[config.mk]
export PLATFORM = asap7
export DESIGN_NAME = chord_song_reader
export DESIGN_NICKNAME = d
export VERILOG_FILES = /design/src/rtl/chord_song_reader.sv
export SDC_FILE = /design/constraint.sdc
export NUM_CORES = 1
export LEC_CHECK = 0
export CORE_MARGIN = 2.5
export CORE_UTILIZATION = 45
export CORNER = TC
export CTS_CLUSTER_SIZE = 30
export DETAILED_ROUTE_END_ITERATION = 10
export DONT_BUFFER_PORTS = 1
export SYNTH_ARGS = -nofsm -noshare
export SYNTH_HDL_FRONTEND = slang
export SYNTH_SLANG_ARGS = --single-unit
[constraint.sdc]
# times in ps, capacitances in fF
create_clock -name i_clk -period 380 [get_ports i_clk]
set_clock_uncertainty 15 [all_clocks]
set_input_delay 76 -clock i_clk [delete_from_list [all_inputs] [get_ports i_clk]]
set_output_delay 76 -clock i_clk [all_outputs]
set_load 1 [all_outputs]
[src/rtl/chord_song_reader.sv]
// chord_song_reader: steps through one song of the song ROM and produces the
// chord player's control stream. Each ROM entry becomes either a note load
// or a time advance. The reader waits on the player's note_done and
// activate_done handshakes and pulses song_done once at the end of the song.
module chord_song_reader #(
   parameter int ENTRY_BITS = 5
) (
   input  logic                  i_clk,
   input  logic                  i_reset,
   input  logic                  i_play,
   input  logic [1:0]            i_song,
   input  logic                  i_note_done,
   input  logic                  i_activate_done,
   input  logic                  i_beat,
   output logic [ENTRY_BITS+1:0] o_rom_addr,
   input  logic [12:0]           i_rom_data,
   output logic [5:0]            o_note_to_load,
   output logic [5:0]            o_duration,
   output logic                  o_load_new_note,
   output logic                  o_activate,
   output logic                  o_song_done
);

   localparam logic [2:0] FETCH      = 3'd0;
   localparam logic [2:0] WAIT_ROM   = 3'd1;
   localparam logic [2:0] DECODE     = 3'd2;
   localparam logic [2:0] WAIT_SLOT  = 3'd3;
   localparam logic [2:0] WAIT_TIMER = 3'd4;
   localparam logic [2:0] ARM        = 3'd5;
   localparam logic [2:0] WAIT_ADV   = 3'd6;
   localparam logic [2:0] DONE       = 3'd7;

   logic [2:0]            r_state;
   logic [ENTRY_BITS-1:0] r_entry_idx;
   logic [1:0]            r_song_q;
   logic [12:0]           r_entry_q;
   logic [ENTRY_BITS+1:0] r_rom_addr;
   logic                  r_done_sent;

   logic                  w_song_change;
   logic                  w_active;
   logic                  w_load;
   logic                  w_done_pulse;
   logic [2:0]            w_skip_state;
   logic [ENTRY_BITS-1:0] w_skip_idx;
   logic                  w_unused;

   // The beat tick is reserved for future use; it does not pace the reader.
   assign w_unused = i_beat;

   // A song change (while running) overrides everything, including a strobe
   // that would otherwise fire this cycle.
   assign w_song_change = i_play && (i_song != r_song_q);
   assign w_active      = i_play && !w_song_change;

   assign w_load = w_active &&
                   (((r_state == WAIT_SLOT)  && i_note_done) ||
                    ((r_state == WAIT_TIMER) && i_activate_done));

   // Only the first running cycle in DONE pulses; r_done_sent remembers it.
   assign w_done_pulse = w_active && (r_state == DONE) && !r_done_sent;

   assign o_rom_addr      = r_rom_addr;
   assign o_load_new_note = w_load;
   assign o_activate      = w_load && (r_state == WAIT_TIMER);
   assign o_note_to_load  = w_load ? r_entry_q[11:6] : 6'd0;
   assign o_duration      = w_load ? r_entry_q[5:0]  : 6'd0;
   assign o_song_done     = w_done_pulse;

   // Move to the next entry; the last entry of a song ends it without wrapping.
   always_comb begin
      // NOTE: defaults first so every path assigns both outputs and no latch is inferred.
      w_skip_state = FETCH;
      w_skip_idx   = r_entry_idx + ENTRY_BITS'(1);
      if (&r_entry_idx) begin
         w_skip_state = DONE;
         w_skip_idx   = r_entry_idx;
      end
   end

   // Sequencer state, entry pointer and ROM address register.
   always_ff @(posedge i_clk) begin
      // NOTE: non-blocking assignments so every register samples pre-edge values.
      if (i_reset) begin
         r_state     <= FETCH;
         r_entry_idx <= '0;
         r_song_q    <= i_song;
         r_entry_q   <= '0;
         r_rom_addr  <= {i_song, {ENTRY_BITS{1'b0}}};
         r_done_sent <= 1'b0;
      end else if (w_song_change) begin
         r_state     <= FETCH;
         r_entry_idx <= '0;
         r_song_q    <= i_song;
         r_rom_addr  <= {i_song, {ENTRY_BITS{1'b0}}};
         r_done_sent <= 1'b0;
      end else if (i_play) begin
         case (r_state)
            FETCH: begin
               r_rom_addr <= {r_song_q, r_entry_idx};
               r_state    <= WAIT_ROM;
            end
            WAIT_ROM: r_state <= DECODE;
            DECODE: begin
               r_entry_q <= i_rom_data;
               if (i_rom_data[11:0] == 12'd0) begin
                  r_state <= DONE;
               end else if (i_rom_data[5:0] == 6'd0) begin
                  r_state     <= w_skip_state;
                  r_entry_idx <= w_skip_idx;
               end else if (i_rom_data[12]) begin
                  r_state <= WAIT_TIMER;
               end else begin
                  r_state <= WAIT_SLOT;
               end
            end
            WAIT_SLOT: begin
               if (i_note_done) begin
                  r_state     <= w_skip_state;
                  r_entry_idx <= w_skip_idx;
               end
            end
            WAIT_TIMER: begin
               if (i_activate_done) r_state <= ARM;
            end
            // The timer is still loading here, so activate_done is stale.
            ARM: r_state <= WAIT_ADV;
            WAIT_ADV: begin
               if (i_activate_done) begin
                  r_state     <= w_skip_state;
                  r_entry_idx <= w_skip_idx;
               end
            end
            DONE: begin
               if (!r_done_sent) r_done_sent <= 1'b1;
            end
            default: r_state <= FETCH;
         endcase
      end
   end

endmodule

==> summary.txt, run 1 <==
Status
  • Status: complete, no violations

Final layout
  • Share of cells above drive strength 1: 25.3%
  • Commonest cells after routing, fill and taps aside: DFFHQNx1 (30), INVx1 (22), NAND2x1 (22)
  • Final Cell Area: 25.7 um2
  • Nets@finish: 214
  • Diodes inserted: 0
  • Commonest non-fill, non-tap cell in the layout: DFFHQNx1
  • Area Growth Syn to Fin: 7.10%

Worst hold path
  • Hold path startpoint: i_reset
  • Worst Hold Class: input pin to flop
  • Hold path depth: 2

Routing
  • Antenna Nets Post-Route: 0
  • Initial drt markers: 79
  • First drt pass iteration count: 2
  • Via density per instance: 6.70
  • Avg WL per Cell: roughly 2.0 um
  • Total wire length: roughly 490 um
  • DR DRC count: 0
  • Via count of the routed design: roughly 1600

Floorplanning
  • Die height: roughly 12 um
  • Ports: 43
  • Die extent in x: 12.3 um
  • FP Rows: 26
  • Die area: around 150 um2
  • Floorplan core area: 50.8 um2
  • Initial Util: 47.3%

Yosys
  • Register area share after synthesis: between 30% and 40%
  • Cells after synthesis: 194
  • Distinct cell type count after synthesis: 27
  • Synthesized flop and latch total: 30
  • Async SR Flop Fraction: 0%
  • YS warnings: 1
  • Main synth FF type: DFFHQNx1
  • Syn_area_per_cell: 0.124 um2
  • Synthesized Nets: 215
  • Post-Syn Area: 24.0 um2

CTS
  • CTS clock-pin slew for the worst setup and hold paths: 29 ps
  • Clock buffer depth: 2
  • Clock Sinks: 30
  • Post-CTS Resized: 0
  • Worst-Skew Late Latency: 50 ps
  • CTS Buf Count: 5
  • Root Buffer: BUFx2
  • Post-CTS setup buffers: 0
  • CTS tree: done
  • H-Tree Level Count: 2
  • Hold-fix buffers at CTS: 0

STA
  • Final Max Slew Viols: 0
  • Final Setup Violations: 0
  • Final count of hold timing violations: 0
  • Maximum clock rate: between 2 and 3 GHz
  • Slew margin rel.: 66.1%
  • Final period utilization: 95.9%
  • RSZ-0062 raised after global routing: false
  • Setup_tns: 0 ps
  • Worst slew pin tran: 108 ps
  • Final Critical Period: 364 ps

Power
  • Power density cells: 7320 nW/um2
  • Leakage: 20.8 nW
  • Max rail drop VDD: 1.46 mV

Place
  • Post-DP Area: roughly 25 um2
  • Port Buffer Count: 0
  • Final HPWL DP: 394 um
  • Final Wtd Congestion: 0.524

Critical path
  • Critical path startpoint: r_song_q[0]
  • Worst R2R Start: r_state[1]
  • Worst-path maximum fanout: 13
  • Crit Path Category: flop to primary output
  • Startpoint types: flop
  • Critical Path Sink Type: primary output
  • Worst Path Arrival: about 270 ps
  • Worst EP required: between 200 and 300 ps
  • Worst reg2reg path depth: 5

Job
  • Maxcap violations: 0

Global route
  • Largest net degree at the start of global routing: 25
  • Grt ovf: 0
  • Total global routing track utilization: 4.04%
  • Vias in the first global route: 1582
  • First-pass GRT wire length: 784 um
-- worst paths after layout --
path	end	slack, ps
setup reg to reg	r_entry_idx[1]	71
hold reg to reg	r_done_sent	38
hold / removal	r_song_q[0]	22
setup / recovery	o_duration[1]	16
-- cell families (layout without fill, tap and decap cells) --
kind of cell,count (synthesis),in the layout,share of synthesized area [%]
compound gates,43,43,21.5
simple gates,85,85,32.6
xor+xnor,3,3,2.00
buf+inv,33,33,7.46
flops,30,30,36.4
-- Yosys cell counts, types with 5 or more instances --
library cell	instances	area share (%)
AND3x1	9	3.3
OR3x1	10	3.6
OA21x2	5	2.1
OR4x1	7	3.0
INVx1	22	4.0
BUFx2	9	2.7
NAND2x1	22	8.0
AND4x1	7	3.0
OA211x2	19	9.2
OR2x2	6	2.2
NOR2x1	19	6.9
AO21x1	7	2.5
DFFHQNx1	30	36
-- metrics by stage --
| stage | setup WS (ps) | total power (W) | util [%] | std cells | hold WS [ps] |
|---|---|---|---|---|---|
| finish | 15.6 | 0.000188 | 50.7 | 246 | 22.0 |
| detailed placement | 57.8 | 0.000130 | 49.2 | 238 | 39.4 |
| global route | 4.25 | 0.000195 | 50.7 | 246 | 18.2 |
| global placement | 55.9 | 0.000130 | 49.2 | 238 | 37.5 |
| CTS | 12.8 | 0.000190 | 50.7 | 246 | 20.3 |
| floorplan | 62.0 | 0.000129 | - | 194 | 36.1 |
-- area by class of cell --
type | instances | area (um2)
clock buffer | 8 | 0.758
fill | 287 | 25.1
tap | 52 | 1.52
sequential | 30 | 8.75
timing repair buffer | 3 | 0.262
inverter | 22 | 0.962
multi-input combinational | 131 | 13.5
-- flip-flops by register name, summed over array words and instances (netlist names) --
register	count
o_rom_addr	7
r_done_sent	1
r_entry_idx	5
r_entry_q	12
r_song_q	2
r_state	3
-- critical path, stage by stage, from the launching register on --
cell and delay (ps):
DFFHQNx1 61, XOR2x2 40, AND3x1 41, OAI21x1 21
BUFx3 36, NOR2x1 20
-- report_power, final --
part           internal (W)  switching (W)  total (W)
Sequential        0.0000981     0.00000300   0.000101
Combinational     0.0000110      0.0000138  0.0000248
Clock             0.0000316      0.0000309  0.0000625
-- layer usage --
metal / global-route usage (%) / routed length, um
M2: 8.12 / 174
M3: 6.73 / 204
M4: 3.23 / 76
M5: 1.95 / 35
M6: 0 / 0
M7: 0 / 0
Power figures use the tool's default switching activity.
==> inputs of run 2 (changes only) <==
clock period = 440 ps   (was 380 ps; I/O delays follow)
==> run 2 against run 1 <==
  * Utilization did not move
  * Final area stayed put
  * Combinational power down 11%
  * Count of clock-buffer cells in the layout unchanged
  * Highest routed layer unchanged
==> summary.txt, run 2 (synthesis results as in run 1) <==
Final layout
  • Share of cells above drive strength 1: 25.3% (unchanged)
  • Max reg flops: 12 (unchanged)
  • Commonest cells after routing, fill and taps aside: DFFHQNx1 (30), INVx1 (22), NAND2x1 (22) (unchanged)
  • Diodes inserted: 0 (unchanged)
  • Commonest non-fill, non-tap cell in the layout: DFFHQNx1 (unchanged)
  • Biggest register: r_entry_q (unchanged)
  • Filler cells: 270 (was 287)
  • Area Growth Syn to Fin: 7.10% (unchanged)
  • Nets@finish: 214 (unchanged)

STA
  • Final Critical Period: 377 ps
  • Setup_tns: 0 ps (unchanged)
  • Final period utilization: ~86%
  • Final Setup Violations: 0 (unchanged)
  • Maximum clock rate: roughly 2.7 GHz
  • Final count of hold timing violations: 0 (unchanged)
  • RSZ-0062 raised after global routing: false (unchanged)
  • Worst slew pin tran: 109 ps (was 108 ps)
  • Slew margin rel.: 66.0% (was 66.1%)
  • Final Max Slew Viols: 0 (unchanged)

Place
  • Final Wtd Congestion: 0.523 (was 0.524)
  • Port Buffer Count: 0 (unchanged)
  • Final HPWL DP: 391 um (was 394 um)

Routing
  • Initial drt markers: 48 (was 79)
  • M4 Wirelength: 70 um (was 76 um)
  • Antenna Nets Post-Route: 0 (unchanged)
  • Routed M2 length: 182 um (was 174 um)
  • Top Layer Used: M5 (unchanged)
  • Via count of the routed design: 1670 (was 1647)
  • DR DRC count: 0 (unchanged)
  • Total wire length: 487 um (was 490 um)
  • First drt pass iteration count: 2 (unchanged)
  • Avg WL per Cell: 1.98 um (was 1.99 um)
  • Via density per instance: 6.79 (was 6.70)
  • M3 wire length: 198 um (was 204 um)

Power
  • Leakage: 20.8 nW (unchanged)
  • Final Power: 0.000163 W (was 0.000188 W)
  • Power density cells: 6320 nW/um2 (was 7320 nW/um2)
  • Max rail drop VDD: 1.14 mV (was 1.46 mV)

CTS
  • Hold-fix buffers at CTS: 0 (unchanged)
  • Post-CTS Resized: 0 (unchanged)
  • H-Tree Level Count: 2 (unchanged)
  • Worst-Skew Late Latency: 50 ps (about the same)
  • Clock buffer depth: 2 (unchanged)
  • CTS Buf Count: 5 (unchanged)
  • CTS clock-pin slew for the worst setup and hold paths: 29 ps (about the same)
  • CTS tree: done (unchanged)
  • Root Buffer: BUFx2 (unchanged)
  • Clock Sinks: 30 (unchanged)
  • Post-CTS setup buffers: 0 (unchanged)

Global route
  • Total global routing track utilization: 4.05% (was 4.04%)
  • Largest net degree at the start of global routing: 25 (unchanged)
  • Vias in the first global route: 1569 (was 1582)
  • First-pass GRT wire length: 789 um (was 784 um)
  • Grt ovf: 0 (unchanged)

Worst hold path
  • Hold path depth: 2 (unchanged)
  • Worst Hold Class: input pin to flop (unchanged)

Floorplanning
  • Ports: 43 (unchanged)
  • Die height: 12.3 um (unchanged)
  • Die extent in x: 12.3 um (unchanged)
  • FP Rows: 26 (unchanged)
  • Die area: 151 um2 (unchanged)
  • Initial Util: 47.3% (unchanged)
  • Floorplan core area: 50.8 um2 (unchanged)

Critical path
  • Worst reg2reg path depth: 5 (unchanged)
  • Startpoint types: flop (unchanged)
  • Worst Path Arrival: 274 ps (was 273 ps)
  • Worst EP required: 337 ps (was 289 ps)
  • Crit Path Category: flop to primary output (unchanged)
  • Critical Path Sink Type: primary output (unchanged)
  • CP bufs+invs: 1 (unchanged)
  • Worst-path cell chain: XOR2x2 > AND3x1 > OAI21x1 > BUFx3 > NOR2x1 (unchanged)
  • Worst-path maximum fanout: 13 (unchanged)
  • Slowest cell on crit path: DFFHQNx1 (unchanged)
  • CP Depth: 5 (unchanged)
  • Slowest stage delay, CP: 60 ps (was 61 ps)
  • Kind of cell adding the most delay to the critical path: simple AND/OR/NAND/NOR gates (unchanged)
  • Worst R2R Setup Slack: 132 ps (was 71 ps)

Status
  • Status: complete, no violations (unchanged)

Job
  • Maxcap violations: 0 (unchanged)
## run 2: layer usage
layer  vias up  track usage, %
M1         670               -
M2         893            8.48
M3          82            6.55
M4          25            3.15
M5           0            1.89
M6           0               0
M7           -               0
## run 2: worst paths after layout
path / from / end
max reg2reg: r_state[1] / r_entry_idx[1]
max: r_song_q[0] / o_note_to_load[4]
min reg2reg: r_done_sent / r_done_sent
min: i_reset / r_song_q[1]
## run 2: area by class of cell
cell class              count  area [um2]  area share [%]
multi-input cells         131        13.5            52.4
inverters                  22       0.962            3.74
clock buffers               8       0.758            2.95
flip-flops and latches     30        8.75            34.0
well taps                  52        1.52            5.89
repair buffers              3       0.262            1.02
## run 2: metrics by stage
| stage | cell area [um2] | hold WS, ps | worst slack [ps] | util [%] | instances |
|---|---|---|---|---|---|
| 2_1_floorplan | 24.0 | 36.1 | 98.0 | - | 194 |
| 3_3_place_gp | 25.0 | 37.3 | 91.9 | 49.2 | 238 |
| 3_5_place_dp | 25.0 | 38.7 | 91.8 | 49.2 | 238 |
| 4_1_cts | 25.7 | 33.4 | 60.2 | 50.7 | 246 |
| 5_1_grt | 25.7 | 30.4 | 49.9 | 50.7 | 246 |
| 6_report | 25.7 | 34.5 | 63.1 | 50.7 | 246 |
## run 2: power breakdown
group | internal, W | switching [W]
clock | 0.0000273 | 0.0000265
sequential | 0.0000847 | 0.00000200
combinational | 0.00000948 | 0.0000125
total | 0.000122 | 0.0000410
## run 2: worst register-to-register path: stages, from the launching register on
cell and delay [ps]:
DFFHQNx1 88, INVx1 53, AND3x1 35, AND4x1 45
AND5x1 45, AO21x2 18
==> inputs of run 3 (changes only) <==
CORE_UTILIZATION = 55   (was 45)
PLACE_DENSITY = 0.73   (was unset)
==> run 3 against run 2 <==
  * Register-to-register slack barely moved
  * Via count did not move
  * Global-route usage rose by 0.36 points
  * Die area fell by 11%
  * Clock power barely moved
  * Sequential cell count did not move
  * Maximum frequency fell by 0.32%
  * Sequential share of layout area rose by 0.23 points
  * Wire length fell by 0.62%
  * Worst hold slack got worse by 0.76 ps
  * Critical path depth did not move
  * Critical path type unchanged
  * Largest power group unchanged
==> summary.txt, run 3 (synthesis results as in run 1) <==
Routing
  • M3 wire length: 195 um (was 198 um)
  • Initial drt markers: 72 (was 48)
  • DR DRC count: 0 (unchanged)
  • Via density per instance: 6.96 (was 6.79)
  • Top Layer Used: M5 (unchanged)
  • Total wire length: 484 um (was 487 um)
  • Via count of the routed design: 1670 (unchanged)
  • First drt pass iteration count: 4 (was 2)
  • M4 Wirelength: 73 um (was 70 um)
  • Routed M2 length: 182 um (unchanged)
  • Avg WL per Cell: 2.02 um (was 1.98 um)
  • Antenna Nets Post-Route: 0 (unchanged)

Place
  • Final HPWL DP: 385 um (was 391 um)
  • DP Cell Count: 232 (was 238)
  • Final Wtd Congestion: 0.524 (was 0.523)
  • Pre-CTS setup slack: 92.7 ps (was 91.8 ps)
  • Port Buffer Count: 0 (unchanged)

Status
  • Status: complete, no violations (unchanged)

Global route
  • Total global routing track utilization: 4.41% (was 4.05%)
  • Grt ovf: 0 (unchanged)
  • First-pass GRT wire length: 775 um (was 789 um)
  • Vias in the first global route: 1567 (was 1569)
  • Largest net degree at the start of global routing: 25 (unchanged)

Power
  • Final Power: 0.000163 W (about the same)
  • Power density cells: 6370 nW/um2 (was 6320 nW/um2)
  • Max rail drop VDD: 1.99 mV (was 1.14 mV)
  • Leakage: 20.8 nW (unchanged)

STA
  • Worst hold slack: 33.7 ps (was 34.5 ps)
  • Worst Setup Slack, final: 61.8 ps (was 63.1 ps)
  • Final Critical Period: 378 ps (was 377 ps)
  • Slew margin rel.: 65.9% (was 66.0%)
  • Maximum clock rate: 2.64 GHz (was 2.65 GHz)
  • Final count of hold timing violations: 0 (unchanged)
  • Worst slew pin tran: 109 ps (about the same)
  • Final Max Slew Viols: 0 (unchanged)
  • Setup_tns: 0 ps (unchanged)
  • Final period utilization: 85.9% (was 85.7%)
  • RSZ-0062 raised after global routing: false (unchanged)
  • Final Setup Violations: 0 (unchanged)

Floorplanning
  • Die extent in x: 11.6 um (was 12.3 um)
  • Die height: 11.6 um (was 12.3 um)
  • Ports: 43 (unchanged)
  • FP Rows: 23 (was 26)
  • Initial Util: 59.2% (was 47.3%)
  • Die area: 135 um2 (was 151 um2)
  • Floorplan core area: 40.6 um2 (was 50.8 um2)

CTS
  • Post-CTS Resized: 0 (unchanged)
  • CTS Buf Count: 5 (unchanged)
  • CTS clock-pin slew for the worst setup and hold paths: 30 ps (was 29 ps)
  • Root Buffer: BUFx2 (unchanged)
  • Post-CTS setup buffers: 0 (unchanged)
  • H-Tree Level Count: 2 (unchanged)
  • CTS tree: done (unchanged)
  • Clock Sinks: 30 (unchanged)
  • Hold-fix buffers at CTS: 0 (unchanged)
  • Worst-Skew Late Latency: 50 ps (about the same)
  • Clock buffer depth: 2 (unchanged)

Final layout
  • Commonest cells after routing, fill and taps aside: DFFHQNx1 (30), INVx1 (22), NAND2x1 (22) (unchanged)
  • Final instance count without filler cells: 240 (was 246)
  • Commonest non-fill, non-tap cell in the layout: DFFHQNx1 (unchanged)
  • Biggest register: r_entry_q (unchanged)
  • Max reg flops: 12 (unchanged)
  • Nets@finish: 214 (unchanged)
  • Diodes inserted: 0 (unchanged)
  • Area Growth Syn to Fin: 6.37% (was 7.10%)
  • Share of cells above drive strength 1: 25.3% (unchanged)

Critical path
  • Critical Path Sink Type: primary output (unchanged)
  • Crit Path Category: flop to primary output (unchanged)
  • Worst Path Arrival: 275 ps (was 274 ps)
  • Startpoint types: flop (unchanged)
  • Worst EP required: 337 ps (about the same)
  • Worst-path maximum fanout: 13 (unchanged)

Worst hold path
  • Worst Hold Class: input pin to flop (unchanged)

Job
  • Maxcap violations: 0 (unchanged)
run 3: cell counts in the layout (fill, tap and decap cells not counted):
Identical to the previous run, type by type.
run 3: worst paths after layout:
check | end | startpoint | depth (start not counted) | slack [ps]
max | o_duration[2] | r_song_q[1] | 5 | 62
min | r_song_q[0] | i_reset | 2 | 34
max reg2reg | r_entry_q[8] | r_state[1] | 5 | 132
min reg2reg | r_done_sent | r_done_sent | 1 | 38
run 3: critical path, stage by stage, from the launching register on:
cell and delay [ps]:
DFFHQNx1 61, XOR2x2 40, AND3x1 41, OAI21x1 22, BUFx3 38, NOR2x1 20
run 3: power by group:
group | total (W) | switching [W] | internal, W
clock | 0.0000540 | 0.0000266 | 0.0000273
sequential | 0.0000867 | 0.00000202 | 0.0000847
combinational | 0.0000220 | 0.0000125 | 0.00000948
run 3: metrics by stage:
step | utilization [%] | instance area [um2]
6_report | 63.0 | 25.6
3_5_place_dp | 61.1 | 24.8
4_1_cts | 63.0 | 25.6
3_3_place_gp | 61.1 | 24.8
2_1_floorplan | - | 24.0
5_1_grt | 63.0 | 25.6
run 3: per-layer routing:
layer | vias up | global-route usage (%)
M2 | 872 | 9.09
M4 | 22 | 3.26
M3 | 106 | 7.38
M5 | 0 | 2.13
M6 | 0 | 0
M1 | 670 | -
M7 | - | 0
run 3: area by class of cell:
cell class	instances	area, um2
Fill cell	250	15.0
Multi-Input combinational cell	131	13.5
Sequential cell	30	8.75
Tap cell	46	1.34
Inverter	22	0.962
Clock buffer	8	0.758
Timing Repair Buffer	3	0.262
